==> src/rtl/uart_prog_loader.sv <==
// UART program loader: 8N1 receiver feeding a framed word-write protocol (A5, len16, data words).
// Defining LOADER_CHECKSUM_EN adds a trailing XOR checksum byte (state CHK).
module uart_prog_loader #(
    parameter int CLK_DIV      = 217,
    parameter int TIMEOUT_BITS = 2000
) (
    input  logic        clk,
    input  logic        rst,
    input  logic        uart_rx,
    output logic [15:0] PROGADD,
    output logic [15:0] PROGDATA,
    output logic        PROGWE,
    output logic        busy,
    output logic        done,
    output logic        err
);

    localparam logic [15:0] DIV_M1  = 16'(CLK_DIV - 1);
    localparam logic [15:0] HALF_M1 = 16'(CLK_DIV / 2 - 1);
    localparam logic [31:0] TO_M1   = 32'(TIMEOUT_BITS * CLK_DIV - 1);
    localparam logic [7:0]  SYNC    = 8'hA5;

    // ---------------- receiver ----------------
    typedef enum logic [1:0] {RX_IDLE, RX_START, RX_DATA, RX_STOP} rx_state_t;

    rx_state_t   rx_state, rx_next;
    logic        rx_m, rx_s, rx_q;
    logic [15:0] rx_cnt;
    logic [2:0]  rx_bit;
    logic [7:0]  rx_byte;
    logic        byte_done, frame_err;

    always_comb begin
        rx_next   = rx_state;
        byte_done = 1'b0;
        frame_err = 1'b0;
        unique case (rx_state)
            RX_IDLE:  if (rx_q && !rx_s) rx_next = RX_START;
            RX_START: if (rx_cnt == HALF_M1) rx_next = rx_s ? RX_IDLE : RX_DATA;
            RX_DATA:  if (rx_cnt == DIV_M1 && rx_bit == 3'd7) rx_next = RX_STOP;
            RX_STOP: begin
                if (rx_cnt == DIV_M1) begin
                    rx_next   = RX_IDLE;
                    byte_done = rx_s;
                    frame_err = !rx_s;
                end
            end
            default:  rx_next = RX_IDLE;
        endcase
    end

    // Sync flops reset low so a line held low across reset cannot look like a start edge.
    always_ff @(posedge clk) begin
        if (rst) begin
            rx_m     <= 1'b0;
            rx_s     <= 1'b0;
            rx_q     <= 1'b0;
            rx_state <= RX_IDLE;
            rx_cnt   <= '0;
            rx_bit   <= '0;
            rx_byte  <= '0;
        end else begin
            rx_m     <= uart_rx;
            rx_s     <= rx_m;
            rx_q     <= rx_s;
            rx_state <= rx_next;
            if (rx_next != rx_state || rx_state == RX_IDLE || rx_cnt == DIV_M1)
                rx_cnt <= '0;
            else
                rx_cnt <= rx_cnt + 16'd1;
            if (rx_state == RX_DATA && rx_cnt == DIV_M1) begin
                rx_byte <= {rx_s, rx_byte[7:1]};
                rx_bit  <= rx_bit + 3'd1;
            end
        end
    end

    // ---------------- protocol ----------------
`ifdef LOADER_CHECKSUM_EN
    typedef enum logic [2:0] {P_IDLE, P_LEN_LO, P_LEN_HI, P_DAT_LO, P_DAT_HI, P_CHK, P_DONE} p_state_t;
    localparam p_state_t P_END = P_CHK;
    logic [7:0] xor_acc;
`else
    typedef enum logic [2:0] {P_IDLE, P_LEN_LO, P_LEN_HI, P_DAT_LO, P_DAT_HI, P_DONE} p_state_t;
    localparam p_state_t P_END = P_DONE;
`endif

    p_state_t    p_state, p_next;
    logic [7:0]  len_lo, dat_lo;
    logic [15:0] words_left;
    logic [31:0] to_cnt;
    logic        active, timeout;

    assign active  = (p_state != P_IDLE) && (p_state != P_DONE);
    // A byte finishing on the expiry cycle wins over the timeout.
    assign timeout = active && (to_cnt == TO_M1) && !byte_done;

    always_comb begin
        p_next = p_state;
        if (frame_err || timeout) begin
            p_next = P_IDLE;
        end else if (byte_done) begin
            unique case (p_state)
                P_IDLE, P_DONE: if (rx_byte == SYNC) p_next = P_LEN_LO;
                P_LEN_LO: p_next = P_LEN_HI;
                P_LEN_HI: p_next = ({rx_byte, len_lo} == 16'd0) ? P_END : P_DAT_LO;
                P_DAT_LO: p_next = P_DAT_HI;
                P_DAT_HI: p_next = (words_left == 16'd1) ? P_END : P_DAT_LO;
`ifdef LOADER_CHECKSUM_EN
                P_CHK:    p_next = P_DONE;
`endif
                default:  p_next = P_IDLE;
            endcase
        end
    end

    always_ff @(posedge clk) begin
        if (rst) begin
            p_state    <= P_IDLE;
            PROGADD    <= '0;
            PROGDATA   <= '0;
            PROGWE     <= 1'b0;
            busy       <= 1'b0;
            done       <= 1'b0;
            err        <= 1'b0;
            len_lo     <= '0;
            dat_lo     <= '0;
            words_left <= '0;
            to_cnt     <= '0;
`ifdef LOADER_CHECKSUM_EN
            xor_acc    <= '0;
`endif
        end else begin
            p_state <= p_next;
            PROGWE  <= 1'b0;
            if (!active || byte_done || timeout)
                to_cnt <= '0;
            else
                to_cnt <= to_cnt + 32'd1;
            if (PROGWE)
                PROGADD <= PROGADD + 16'd1;

            if (frame_err || timeout) begin
                err  <= 1'b1;
                busy <= 1'b0;
            end else if (byte_done) begin
                unique case (p_state)
                    P_IDLE, P_DONE: begin
                        if (rx_byte == SYNC) begin
                            done    <= 1'b0;
                            err     <= 1'b0;
                            busy    <= 1'b1;
                            PROGADD <= '0;
`ifdef LOADER_CHECKSUM_EN
                            xor_acc <= '0;
`endif
                        end
                    end
                    P_LEN_LO: len_lo <= rx_byte;
                    P_LEN_HI: begin
                        words_left <= {rx_byte, len_lo};
`ifndef LOADER_CHECKSUM_EN
                        if ({rx_byte, len_lo} == 16'd0) begin
                            busy <= 1'b0;
                            done <= 1'b1;
                        end
`endif
                    end
                    P_DAT_LO: begin
                        dat_lo <= rx_byte;
`ifdef LOADER_CHECKSUM_EN
                        xor_acc <= xor_acc ^ rx_byte;
`endif
                    end
                    P_DAT_HI: begin
                        PROGDATA   <= {rx_byte, dat_lo};
                        PROGWE     <= 1'b1;
                        words_left <= words_left - 16'd1;
`ifdef LOADER_CHECKSUM_EN
                        xor_acc <= xor_acc ^ rx_byte;
`else
                        if (words_left == 16'd1) begin
                            busy <= 1'b0;
                            done <= 1'b1;
                        end
`endif
                    end
`ifdef LOADER_CHECKSUM_EN
                    P_CHK: begin
                        busy <= 1'b0;
                        done <= 1'b1;
                        if (rx_byte != xor_acc) err <= 1'b1;
                    end
`endif
                    default: ;
                endcase
            end
        end
    end

endmodule

==> config.mk <==
export PLATFORM = ihp-sg13g2
export DESIGN_NAME = uart_prog_loader
export DESIGN_NICKNAME = d
export VERILOG_FILES = /design/src/rtl/uart_prog_loader.sv
export SDC_FILE = /design/constraint.sdc
export NUM_CORES = 1
export LEC_CHECK = 0
export BUFFER_PORTS_ARGS = -buffer_cell sg13g2_buf_2
export CAP_MARGIN = 20
export CORE_ASPECT_RATIO = 0.8
export CORE_MARGIN = 17
export CORE_UTILIZATION = 50
export DETAILED_ROUTE_END_ITERATION = 8
export PLACE_DENSITY = 0.75
export SLEW_MARGIN = 30
export SYNTH_ARGS = -nofsm -noshare
export SYNTH_HDL_FRONTEND = slang
export SYNTH_SLANG_ARGS = --single-unit
==> constraint.sdc <==
create_clock -name clk -period 2.6 [get_ports clk]
set_clock_uncertainty 0.05 [all_clocks]
set_input_delay 0.13 -clock clk [delete_from_list [all_inputs] [get_ports clk]]
set_output_delay 0.13 -clock clk [all_outputs]
set_load 0.02 [all_outputs]
==> ihp-sg13g2_excerpts/config.mk <==
# From ihp-sg13g2/config.mk (excerpt)
# The design's config.mk overrides what is set with ?=.
export DONT_USE_CELLS += \
sg13g2_lgcp_1 \
sg13g2_sighold \
sg13g2_slgcp_1 \
sg13g2_dfrbp_2
export CORE_MARGIN ?= 17.5
export PLACE_DENSITY ?= 0.65
export MIN_ROUTING_LAYER    ?= Metal2
export MAX_ROUTING_LAYER    ?= Metal5
==> ihp-sg13g2_excerpts/tech.lef <==
# From ihp-sg13g2/lef/sg13g2_tech.lef (excerpt)
LAYER Metal2
  TYPE ROUTING ;
  DIRECTION VERTICAL ;
  PITCH 0.48 ;
  WIDTH 0.20 ;
END Metal2
LAYER Metal3
  TYPE ROUTING ;
  DIRECTION HORIZONTAL ;
  PITCH 0.42 ;
  WIDTH 0.20 ;
END Metal3
LAYER Metal4
  TYPE ROUTING ;
  DIRECTION VERTICAL ;
  PITCH 0.48 ;
  WIDTH 0.20 ;
END Metal4
LAYER Metal5
  TYPE ROUTING ;
  DIRECTION HORIZONTAL ;
  PITCH 0.42 ;
  WIDTH 0.20 ;
END Metal5
# From ihp-sg13g2/lef/sg13g2_stdcell.lef (excerpt)
SITE CoreSite
  CLASS CORE ;
  SIZE 0.48 BY 3.78 ;
END CoreSite
==> ihp-sg13g2_excerpts/setRC.tcl <==
# From ihp-sg13g2/setRC.tcl (excerpt)
# kohm/um and pF/um, for estimates until the routed wires are extracted.
set_layer_rc -layer Metal2 -resistance 2.53519E-03 -capacitance 1.69121E-04
set_layer_rc -layer Metal3 -resistance 1.54329E-03 -capacitance 1.82832E-04
set_layer_rc -layer Metal4 -resistance 6.31424E-04 -capacitance 1.66454E-04
set_layer_rc -layer Metal5 -resistance 6.84051E-04 -capacitance 8.57431E-05
set_wire_rc -signal -resistance 2.07259E-03 -capacitance 1.73072E-04
set_wire_rc -clock -resistance 2.48603E-03 -capacitance 1.44812E-04
==> ihp-sg13g2_excerpts/cells.lib <==
/* Parts of the Liberty data used for synthesis and timing (excerpt, values as in the source).
   Cells: for some kinds of gate, the type with the most instances after synthesis of run 1. It also
   covers part of the worst setup path after layout of run 1. Delay tables are given for some arcs
   of that path, cut to the rows and columns near its slews and loads. Other cells, attributes and
   tables are omitted. */
/* ihp-sg13g2/lib/sg13g2_stdcell_typ_1p20V_25C.lib */
library (sg13g2_stdcell_typ_1p20V_25C) {
  delay_model : table_lookup;
  capacitive_load_unit (1,pf);
  leakage_power_unit : "1pW";
  time_unit : "1ns";
  voltage_unit : "1V";
  input_threshold_pct_fall : 50;
  input_threshold_pct_rise : 50;
  nom_temperature : 25;
  nom_voltage : 1.2;
  output_threshold_pct_fall : 50;
  output_threshold_pct_rise : 50;
  slew_lower_threshold_pct_fall : 20;
  slew_lower_threshold_pct_rise : 20;
  slew_upper_threshold_pct_fall : 80;
  slew_upper_threshold_pct_rise : 80;
  operating_conditions (sg13g2_stdcell_typ_1p20V_25C) {
    process : 1;
    temperature : 25;
    voltage : 1.2;
  }
  lu_table_template (TIMING_DELAY_7x7ds1) {
    variable_1 : input_net_transition;
    variable_2 : total_output_net_capacitance;
  }
  cell (sg13g2_a21oi_1) {
    area : 9.072;
    pin (Y) {
      direction : "output";
      function : "!((A1*A2)+B1)";
      timing () {
        related_pin : "A2";
        timing_sense : negative_unate;
        timing_type : combinational;
        cell_rise (TIMING_DELAY_7x7ds1) {
          index_1 ("0.0186, 0.0966");
          index_2 ("0.001, 0.0234, 0.039");
          values ( \
            "0.0549455, 0.186451, 0.276798", \
            "0.0831245, 0.219637, 0.310125" \
          );
        }
      }
    }
    pin (A1) {
      direction : "input";
      capacitance : 0.00301392;
    }
    pin (A2) {
      direction : "input";
      capacitance : 0.00304949;
    }
    pin (B1) {
      direction : "input";
      capacitance : 0.00287829;
    }
  }
  cell (sg13g2_buf_1) {
    area : 7.2576;
    pin (X) {
      direction : "output";
      function : "A";
      timing () {
        related_pin : "A";
        timing_sense : positive_unate;
        timing_type : combinational;
        cell_rise (TIMING_DELAY_7x7ds1) {
          index_1 ("0.0966, 0.174");
          index_2 ("0.001, 0.0234, 0.039, 0.0648");
          values ( \
            "0.0829743, 0.149228, 0.192875, 0.26469", \
            "0.103788, 0.170779, 0.214343, 0.286279" \
          );
        }
      }
    }
    pin (A) {
      direction : "input";
      capacitance : 0.00226339;
    }
  }
  cell (sg13g2_dfrbpq_1) {
    area : 48.9888;
    cell_leakage_power : 510.516;
    pin (Q) {
      direction : "output";
      function : "IQ";
      timing () {
        related_pin : "CLK";
        timing_sense : non_unate;
        timing_type : rising_edge;
        cell_rise (TIMING_DELAY_7x7ds1) {
          index_1 ("0.0186, 0.0966, 0.174");
          index_2 ("0.0234, 0.039, 0.0648");
          values ( \
            "0.221556, 0.264872, 0.336742", \
            "0.259702, 0.303134, 0.374646", \
            "0.28525, 0.328671, 0.400172" \
          );
        }
      }
    }
    pin (CLK) {
      direction : "input";
      capacitance : 0.00276968;
    }
    pin (D) {
      direction : "input";
      capacitance : 0.00141962;
    }
    pin (RESET_B) {
      direction : "input";
      capacitance : 0.00508666;
    }
    ff (IQ,IQN) {
      clear : "RESET_B'";
      clocked_on : "CLK";
      next_state : "D";
    }
  }
  cell (sg13g2_nand2_1) {
    area : 7.2576;
    cell_leakage_power : 81.2456;
    pin (Y) {
      direction : "output";
      function : "!(A*B)";
      timing () {
        related_pin : "B";
        timing_sense : negative_unate;
        timing_type : combinational;
        cell_fall (TIMING_DELAY_7x7ds1) {
          index_1 ("0.0966, 0.174");
          index_2 ("0.001, 0.0234, 0.039");
          values ( \
            "0.0596944, 0.16506, 0.229528", \
            "0.0739712, 0.196359, 0.264002" \
          );
        }
      }
    }
    pin (A) {
      direction : "input";
      capacitance : 0.00288593;
    }
    pin (B) {
      direction : "input";
      capacitance : 0.00297812;
    }
  }
  cell (sg13g2_nand3_1) {
    area : 9.072;
    pin (Y) {
      direction : "output";
      function : "!(A*B*C)";
      timing () {
        related_pin : "B";
        timing_sense : negative_unate;
        timing_type : combinational;
        cell_fall (TIMING_DELAY_7x7ds1) {
          index_1 ("0.0966, 0.174");
          index_2 ("0.001, 0.0234");
          values ( \
            "0.0793009, 0.223065", \
            "0.0964369, 0.254611" \
          );
        }
      }
    }
    pin (A) {
      direction : "input";
      capacitance : 0.00287977;
    }
    pin (B) {
      direction : "input";
      capacitance : 0.00300949;
    }
    pin (C) {
      direction : "input";
      capacitance : 0.00297917;
    }
  }
  cell (sg13g2_nor2_1) {
    area : 7.2576;
    cell_leakage_power : 82.9235;
    pin (Y) {
      direction : "output";
      function : "!(A+B)";
    }
    pin (A) {
      direction : "input";
      capacitance : 0.00304068;
    }
    pin (B) {
      direction : "input";
      capacitance : 0.00291906;
    }
  }
  cell (sg13g2_nor2_2) {
    area : 10.8864;
    pin (Y) {
      direction : "output";
      function : "!(A+B)";
      timing () {
        related_pin : "A";
        timing_sense : negative_unate;
        timing_type : combinational;
        cell_rise (TIMING_DELAY_7x7ds1) {
          index_1 ("0.0966, 0.174, 0.3294");
          index_2 ("0.0234, 0.039, 0.0648");
          values ( \
            "0.136898, 0.183051, 0.258155", \
            "0.16073, 0.209575, 0.286174", \
            "0.198483, 0.254663, 0.338018" \
          );
        }
      }
    }
    pin (A) {
      direction : "input";
      capacitance : 0.00580332;
    }
    pin (B) {
      direction : "input";
      capacitance : 0.00560432;
    }
  }
  cell (sg13g2_nor4_1) {
    area : 10.8864;
    pin (Y) {
      direction : "output";
      function : "!(A+B+C+D)";
      timing () {
        related_pin : "D";
        timing_sense : negative_unate;
        timing_type : combinational;
        cell_rise (TIMING_DELAY_7x7ds1) {
          index_1 ("0.0966, 0.174, 0.3294");
          index_2 ("0.001, 0.0234");
          values ( \
            "0.0957404, 0.36616", \
            "0.114737, 0.393262", \
            "0.142229, 0.450934" \
          );
        }
      }
    }
    pin (A) {
      direction : "input";
      capacitance : 0.00298675;
    }
    pin (B) {
      direction : "input";
      capacitance : 0.003003;
    }
    pin (C) {
      direction : "input";
      capacitance : 0.00297233;
    }
    pin (D) {
      direction : "input";
      capacitance : 0.00283259;
    }
  }
}
# Use of the excerpt's cells after synthesis of run 1
[synth_cells_by_type] cell_type="dfrbpq_1" count=135 total_area_um2=6613.5
[synth_cells_by_type] cell_type="nand2_1" count=132 total_area_um2=958.0
[synth_cells_by_type] cell_type="nor2_1" count=102 total_area_um2=740.3
[synth_cells_by_type] cell_type="a21oi_1" count=66 total_area_um2=598.8
[synth_cells_by_type] cell_type="nand3_1" count=25 total_area_um2=226.8
[synth_cells_by_type] cell_type="nor4_1" count=19 total_area_um2=206.8
[synth_cells_by_type] cell_type="buf_1" count=17 total_area_um2=123.4
[synth_cells_by_type] cell_type="nor2_2" count=3 total_area_um2=32.7
[synth_cells_by_type] cell_type="types not in the excerpt (28)" count=253 total_area_um2=3024.5
[synth_cells_by_type] cell_type="all cells" count=752 total_area_um2=12524.7

# Worst setup path after layout of run 1, arc by arc
# With extracted wires. A load is pins plus wire; the timer also models wire resistance, so a delay can differ from the table's value at that load.
[layout_launch] path_kind="reg2reg" launch_clk_at_ns=0.3599
[layout_arcs] cell_type="dfrbpq_1" pins="CLK -> Q" edges="rise -> rise" wire_delay_in_ns=0.0000 in_slew_ns=0.0235 load_cap_pF=0.0328 arc_delay_ns=0.2499 t_out_ns=0.6098
[layout_arcs] cell_type="nand3_1" pins="B -> Y" edges="rise -> fall" wire_delay_in_ns=0.0004 in_slew_ns=0.1384 load_cap_pF=0.0128 arc_delay_ns=0.1683 t_out_ns=0.7785
[layout_arcs] cell_type="nor4_1" pins="D -> Y" edges="fall -> rise" wire_delay_in_ns=0.0002 in_slew_ns=0.1368 load_cap_pF=0.0104 arc_delay_ns=0.2209 t_out_ns=0.9995
[layout_arcs] cell_type="nand3_1" pins="A -> Y" edges="rise -> fall" wire_delay_in_ns=0.0001 in_slew_ns=0.2333 load_cap_pF=0.0308 arc_delay_ns=0.3217 t_out_ns=1.3214
[layout_arcs] cell_type="nor2_2" pins="A -> Y" edges="fall -> rise" wire_delay_in_ns=0.0007 in_slew_ns=0.2893 load_cap_pF=0.0252 arc_delay_ns=0.1947 t_out_ns=1.5168
[layout_arcs] cell_type="buf_1" pins="A -> X" edges="rise -> rise" wire_delay_in_ns=0.0005 in_slew_ns=0.1492 load_cap_pF=0.0221 arc_delay_ns=0.1598 t_out_ns=1.6771
[layout_arcs] cell_type="buf_1" pins="A -> X" edges="rise -> rise" wire_delay_in_ns=0.0004 in_slew_ns=0.0983 load_cap_pF=0.0348 arc_delay_ns=0.1815 t_out_ns=1.8590
[layout_arcs] cell_type="nand2_1" pins="B -> Y" edges="rise -> fall" wire_delay_in_ns=0.0003 in_slew_ns=0.1475 load_cap_pF=0.0059 arc_delay_ns=0.0946 t_out_ns=1.9539
[layout_arcs] cell_type="a21oi_1" pins="A2 -> Y" edges="fall -> rise" wire_delay_in_ns=0.0001 in_slew_ns=0.0707 load_cap_pF=0.0029 arc_delay_ns=0.0850 t_out_ns=2.0390
[layout_path_end] arrival_ns=2.0390 required_ns=2.7883 setup_slack_ns=0.7493

==> metrics, run 1 <==
top cells by area, synth dfrbpq_1, nand2_1, nor2_1; crit path kind reg -> reg; worst-path fanout max 8; setup TNS 0 ns; Tcrit/Tclk final 0.7118; initial antenna violation count 0; CP cell instances nand3_1 -> nor4_1 -> nand3_1 -> nor2_2 -> buf_1 -> buf_1 -> nand2_1 -> a21oi_1; CP max stage cell nand3_1; Max-cap violations 0; vias 5301; path type of the worst min-delay path reg -> reg; Syn Inst Count 752; Tot Pwr 5.439 mW; setup-violating endpoint count in the final report 0; TritonCTS clock tree built; io pins 39; synthesized area 12520 um^2; Core ar. 24040 um^2; Seq/Total Area, Yosys 0.5280; max-fanout violation count 1; top cell type's share of synthesized area 0.5280; Max Freq 540.3 MHz; dpl hpwl 14580 um; final net count 963; design area 15120 um^2; clock slew at reported path FFs 0.02 ns; CP startpoint kind flop; clk root buf buf_8; Cell Int Power 4.653 mW; status finished, violations left; Clock Latency Late Sink 0.37 ns; worst path required time 2.79 ns; DR vias/cell 5.493; Sw Ratio 0.1444; Placed Cells 907; first-pass GRT wire length 33340 um; Comb power frac 0.008; Max Transition Viols Final 0; sequential share of power 0.518; first-pass detailed-route iteration total 4; Synth warnings 1; leakage power 639.9 nW; tap cell count 0; Metal3 wire length 9258 um; Netlist cell types 36; Setup crit end kind flop; vias in the first global route 5573; Clock power frac 0.473; Site Rows 36; gpl congestion 0.4672; fillers 1220; synth-to-layout area growth 20.76%; Max rail drop VDD 0.01253 V; WP data arrival 2.04 ns; GRT Overall Usage 0.07501; failing checks max-fanout violations; Initial Util 0.5211; Final min period 1.851 ns; cts repair resizes 0; Worst-Margin Slew 0.4689 ns; detailed-route DRC error count 0; Yosys reg bits 135; clock sink count 135; Rel. slew slack 0.8130; largest net degree at the start of global routing 17; total net switching power 0.7855 mW; CTS buffer count 49; final antenna-violating net count 0; share of cells above drive strength 1 0.1067; initial drt markers 242; most frequent cells in the layout dfrbpq_1, tiehi, nand2_1; syn_area_per_cell 16.66 um^2; IO buf count 38; pwr dens 359.6 nW/um^2; non-filler cells, final 965; critical path's largest stage delay 0.32 ns; Metal2 wire length 10170 um; drt wl/cell 20.71 um; # diodes 0; grt ovf 0; RSZ-0062 raised after global routing no; DIE HEIGHT 175.6 um; Fin. Hold Viols 0; full die area 37030 um^2; Max Buffers Root-to-Sink 3; H-Tree Depth 5; cell taking the most area after synthesis dfrbpq_1; die span in x 211.0 um; wire length on Metal4 556 um; post-placement cell area 13550 um^2; Total Wirelength 19980 um
-- cells in the mapped netlist (all sizes together) --
master and count:
a21o 3, a21oi 66, a221oi 2, a22oi 2
and2 13, and3 3, and4 9, buf 54
dfrbpq 135, inv 17, mux2 8, nand2 134
nand2b 8, nand3 25, nand3b 1, nand4 21
nor2 105, nor2b 5, nor3 13, nor4 23
o21ai 25, or2 6, or3 1, or4 6
tiehi 1, xnor2 25, xor2 41
-- stage by stage --
stage / hold WS, ns / utilization / worst slack (ns)
after CTS: 0.2242 / 0.6292 / 0.7507
after global placement: 0.2136 / 0.5637 / 0.8052
after global routing: 0.2274 / 0.6292 / 0.5151
final: 0.2157 / 0.6292 / 0.7493
after floorplan: 0.1701 / - / 1.184
after detailed placement: 0.2129 / 0.5637 / 0.7687
-- cell families after synthesis --
family / share of synthesized area
flip-flops: 0.5280
AND/OR/NAND/NOR: 0.2582
other: 0.0005795
multiplexers: 0.01159
AO/OA/AOI/OAI: 0.07301
buffers and inverters: 0.05215
XOR/XNOR: 0.07649
-- metal layers --
metal | share of wire | global-route usage
Metal3 | 0.46 | 0.1255
Metal2 | 0.51 | 0.1806
Metal4 | 0.028 | 0
Metal5 | 0.00015 | 0
-- worst paths after layout --
kind | start | end | slack [ns] | depth (start not counted)
worst min register to register | rx_m | rx_s | 0.22 | 1
worst max-delay path | rx_state[1] | PROGDATA[11] | 0.75 | 8
worst max register to register | rx_state[1] | PROGDATA[11] | 0.75 | 8
worst min-delay path | rx_m | rx_s | 0.22 | 1
-- registers in the layout, indices dropped and copies added (netlist names), 2 cells and up --
| name | count |
|---|---|
| rx_cnt | 16 |
| p_state | 3 |
| dat_lo | 8 |
| rx_state | 2 |
| len_lo | 8 |
| words_left | 16 |
| PROGADD | 16 |
| PROGDATA | 16 |
| rx_bit | 3 |
| rx_byte | 8 |
| to_cnt | 32 |
-- power by group through the flow --
stage	Combinational [mW]	Clock, mW	Sequential [mW]
after floorplan	0.0363	0	2.84
after global placement	0.0407	0	2.84
after detailed placement	0.0408	0	2.84
after CTS	0.0428	2.60	2.82
after global routing	0.0536	2.71	2.82
final	0.0460	2.57	2.82
-- what timing repair did --
action                    in CTS  in global routing
setup buffers                  0                  0
hold endpoints to repair       5                  0
hold buffers                   2                  0
-- critical path, delay by kind of cell, from the launching register on --
kind	cells	cell delay, ns
buf+inv	2	0.34
compound gates	1	0.09
simple gates	5	0.99
flops	1	0.25
-- layout make-up --
class / count / area, um^2 / area share
multi-input cells: 545 / 5251 / 0.3472
tie cells: 135 / 979.8 / 0.06478
inverters: 17 / 92.53 / 0.006118
flip-flops and latches: 135 / 6613 / 0.4373
clock buffers: 49 / 1504 / 0.09945
clock inverters: 7 / 38.10 / 0.002519
repair buffers: 77 / 645.9 / 0.04271
No activity file was read; power rests on OpenSTA's default activity.
==> run 2: changes to the inputs <==
==> constraint.sdc (replaced) <==
create_clock -name clk -period 1.92 [get_ports clk]
set_clock_uncertainty 0.05 [all_clocks]
set_input_delay 0.096 -clock clk [delete_from_list [all_inputs] [get_ports clk]]
set_output_delay 0.096 -clock clk [all_outputs]
set_load 0.02 [all_outputs]
==> metrics, run 2 (synthesis results as in run 1) <==
Initial Util 0.5211; FF-to-FF path depth 6; failing checks max-fanout violations; Core ar. 24040 um^2; Post-CTS Setup Repair Bufs 0; CTS buffer count 49; total net switching power 1.065 mW; Tcrit/Tclk final 0.8623; largest reg by FF count to_cnt; Final min period 1.656 ns; sequential share of power 0.518; Max Freq 604.0 MHz; setup TNS 0 ns; Comb power frac 0.009; detailed-route DRC error count 0; dpl hpwl 14890 um; Worst-Margin Slew 0.3964 ns; clock sink count 135; crit path kind reg -> reg; Max Transition Viols Final 0; setup-violating endpoint count in the final report 0; vias in the first global route 5652; CP cell instances nor4_1 -> nand3_1 -> nor4_2 -> buf_1 -> nand2_1 -> a21oi_1; sum of buffers and inverters on the critical path 1; CP max stage cell nor4_2; worst-path fanout max 7; Total Wirelength 20330 um; share of cells above drive strength 1 0.1079; synth-to-layout area growth 21.25%; Max-cap violations 0; first-pass detailed-route iteration total 4; H-Tree Depth 5; most frequent cells in the layout dfrbpq_1, tiehi, nand2_1; gpl congestion 0.4697; Rel. slew slack 0.8419; RSZ-0062 raised after global routing no; TritonCTS clock tree built; Site Rows 36; IO buf count 38; Max rail drop VDD 0.009161 V; clk root buf buf_8; leakage power 629.4 nW; final net count 971; Cell Int Power 6.302 mW; grt ovf 0; Clock power frac 0.473; critical path's largest stage delay 0.36 ns; status finished, violations left; vias 5426; # diodes 0; DR vias/cell 5.577; clock slew at reported path FFs 0.02 ns; worst path required time 2.11 ns; max-fanout violation count 1; Hold Path Depth 1; CP startpoint kind flop; path type of the worst min-delay path reg -> reg; Sw Ratio 0.1445; CP top delay family simple AND/OR/NAND/NOR gates; initial drt markers 231; drt wl/cell 20.90 um; GRT Overall Usage 0.07588; Levels on crit path 6; die span in x 211.0 um; pwr dens 485.1 nW/um^2; Fin. Hold Viols 0; cts repair resizes 0; largest net degree at the start of global routing 17; Final Hold Slack 0.2101 ns; initial antenna violation count 0; Max Buffers Root-to-Sink 3; WP data arrival 1.84 ns; DIE HEIGHT 175.6 um; Clock Latency Late Sink 0.37 ns; first-pass GRT wire length 34080 um; max reg flops 32; tap cell count 0; full die area 37030 um^2; io pins 39; final antenna-violating net count 0; Setup crit end kind flop
## run 2: cell types whose count changed in the layout (fill, tap and decap cells not counted), sizes merged
cell and change:
buf +8
## run 2: worst reg2reg max path, delay by kind of cell (launching register included)
family / cells / stage delay (ns)
DFF: 1 / 0.21
and+or+nand+nor: 4 / 0.97
buffers and inverters: 1 / 0.21
AOI/OAI and AO/OA: 1 / 0.09
## run 2: metal layers
layer   track usage  routed length (um)
Metal2       0.1816               10620
Metal3       0.1274                9379
Metal4    0.0003599                 326
Metal5            0                  10
## run 2: what timing repair did
item / CTS / global route
hold buffers: 2 / 0
setup endpoints to repair: 0 / 0
hold endpoints to repair: 9 / 0
## run 2: metrics by stage
stage	power, mW	utilization	instance area, um^2	setup slack [ns]	instances
6_report	7.367	0.6318	15190	0.2644	973
5_1_grt	7.546	0.6318	15190	0.1279	973
4_1_cts	7.391	0.6318	15190	0.2844	973
3_5_place_dp	3.903	0.5663	13610	0.2871	915
3_3_place_gp	3.903	0.5663	13610	0.3184	915
2_1_floorplan	3.895	-	13500	0.5037	886
## run 2: power groups by stage
| stage | Clock [mW] | Combinational (mW) | Sequential [mW] |
|---|---|---|---|
| floorplan | 0 | 0.0491 | 3.85 |
| detailed placement | 0 | 0.0560 | 3.85 |
| CTS | 3.52 | 0.0587 | 3.82 |
| global placement | 0 | 0.0557 | 3.85 |
| finish | 3.49 | 0.0645 | 3.82 |
| global route | 3.65 | 0.0756 | 3.82 |
## run 2: final timing paths
kind | from | endpoint | slack (ns)
setup / recovery | rx_cnt[12] | rx_byte[5] | 0.26
setup reg to reg | rx_cnt[12] | rx_byte[5] | 0.26
hold / removal | rx_m | rx_s | 0.21
hold reg to reg | rx_m | rx_s | 0.21
## run 2: final cells by class
class	count	area [um^2]
inverters	17	92.53
clock inverters	7	38.10
repair buffers	85	707.6
fillers	1237	8851
flip-flops and latches	135	6613
clock buffers	49	1504
multi-input cells	545	5251
tie cells	135	979.8
==> run 3: changes to the inputs <==
--- a/config.mk
+++ b/config.mk
@@ -10,8 +10,10 @@
 export CORE_ASPECT_RATIO = 0.8
 export CORE_MARGIN = 17
 export CORE_UTILIZATION = 50
+export CTS_BUF_LIST = sg13g2_buf_4 sg13g2_buf_8
+export CTS_CLUSTER_SIZE = 8
 export DETAILED_ROUTE_END_ITERATION = 8
-export PLACE_DENSITY = 0.75
+export PLACE_DENSITY = 0.7
 export SLEW_MARGIN = 30
 export SYNTH_ARGS = -nofsm -noshare
 export SYNTH_HDL_FRONTEND = slang
==> metrics, run 3 (synthesis results as in run 1) <==
GRT Overall Usage 0.07928; failing checks max-fanout violations; Worst-Margin Slew 0.4096 ns; DIE HEIGHT 175.6 um; Max Buffers Root-to-Sink 3; sum of buffers and inverters on the critical path 1; Core ar. 24040 um^2; Clock Latency Late Sink 0.30 ns; DR vias/cell 5.639; final net count 970; IO buf count 38; vias 5481; Crit. Startpoint rx_cnt[12]; status finished, violations left; RSZ-0062 raised after global routing no; Rel. slew slack 0.8366; Hold Path Depth 1; most frequent cells in the layout dfrbpq_1, tiehi, nand2_1; largest net degree at the start of global routing 17; Total Wirelength 21090 um; TritonCTS clock tree built; Max-cap violations 0; setup-violating endpoint count in the final report 0; CTS buffer count 49; pwr dens 450.7 nW/um^2; Final Hold Slack 0.2074 ns; HP Start rx_m; Fin. Hold Viols 0; setup TNS 0 ns; clk root buf buf_8; initial antenna violation count 0; share of cells above drive strength 1 0.1101; Max Transition Viols Final 0; max reg flops 32; path type of the worst min-delay path reg -> reg; Hold Path End rx_s; worst path required time 2.04 ns; CP max stage cell nor4_1; Final min period 1.748 ns; design area 14840 um^2; synth-to-layout area growth 18.48%; CP startpoint kind flop; dpl hpwl 15660 um; first-pass detailed-route iteration total 4; first-pass GRT wire length 35340 um; tap cell count 0; H-Tree Depth 5; worst-path fanout max 8; # diodes 0; post-placement cell area 13610 um^2; Initial Util 0.5211; final antenna-violating net count 0; Max Freq 571.9 MHz; critical path's largest stage delay 0.30 ns; CP cell instances nor4_1 -> and2_1 -> nand3_1 -> nor2_2 -> buf_1 -> nand2_1 -> a21oi_1; Setup crit end kind flop; leakage power 648.6 nW; WP data arrival 1.87 ns; clock slew at reported path FFs 0.02 ns; grt ovf 0; vias in the first global route 5732; clock sink count 135; FF-to-FF path depth 7; Site Rows 36; io pins 39; Tcrit/Tclk final 0.9106; initial drt markers 233; Reg-to-Reg Start rx_cnt[12]; crit path kind reg -> reg; R2R Setup Slk 0.17 ns; die span in x 211.0 um; Max rail drop VDD 0.006856 V; detailed-route DRC error count 0; largest reg by FF count to_cnt; full die area 37030 um^2; r2r endpoint PROGDATA[10]; CP top delay family simple AND/OR/NAND/NOR gates; gpl congestion 0.4677; max-fanout violation count 1; drt wl/cell 21.70 um
[run 3: cell types whose count changed in the layout (fill, tap and decap cells not counted), sizes merged]
cell and change:
buf -1
[run 3: repair_timing]
item	in CTS	in global routing
hold buffers	2	0
setup buffers	0	0
gates resized for setup	0	0
endpoints found under the hold margin	2	0
[run 3: cell type report]
class / count / area, um^2
inverters: 17 / 92.53
clock buffers: 49 / 1156
clock inverters: 7 / 38.10
flip-flops and latches: 135 / 6613
fillers: 1240 / 9197
tie cells: 135 / 979.8
repair buffers: 84 / 709.4
multi-input cells: 545 / 5251
[run 3: how the worst max path moves through the flow]
stage	slack, ns	endpoint	cells after the start
2_1_floorplan	0.50	busy	8
3_3_place_gp	0.25	PROGADD[12]	7
3_5_place_dp	0.18	PROGADD[13]	7
4_1_cts	0.17	PROGDATA[10]	7
5_1_grt	0.008	PROGADD[8]	7
6_report	0.17	PROGDATA[10]	7
[run 3: metrics by stage]
stage / instances / power (mW) / utilization / worst slack [ns]
finish: 972 / 6.688 / 0.6174 / 0.1716
global route: 972 / 6.863 / 0.6174 / 0.007896
CTS: 972 / 6.701 / 0.6174 / 0.1678
detailed placement: 914 / 3.903 / 0.5664 / 0.1842
global placement: 914 / 3.902 / 0.5664 / 0.2547
floorplan: 886 / 3.895 / - / 0.5037
[run 3: power breakdown]
| group | switching, mW | internal (mW) | total (mW) |
|---|---|---|---|
| registers | 0.00168 | 3.82 | 3.82 |
| clock network | 0.933 | 1.87 | 2.81 |
| logic | 0.0535 | 0.0105 | 0.0641 |
[run 3: metal layers]
layer	global-route usage	vias to the layer above	wire length, um
Metal4	0	2	529
Metal1	-	2927	-
Metal2	0.1959	2446	11050
Metal5	0	-	3
Metal3	0.1287	106	9513
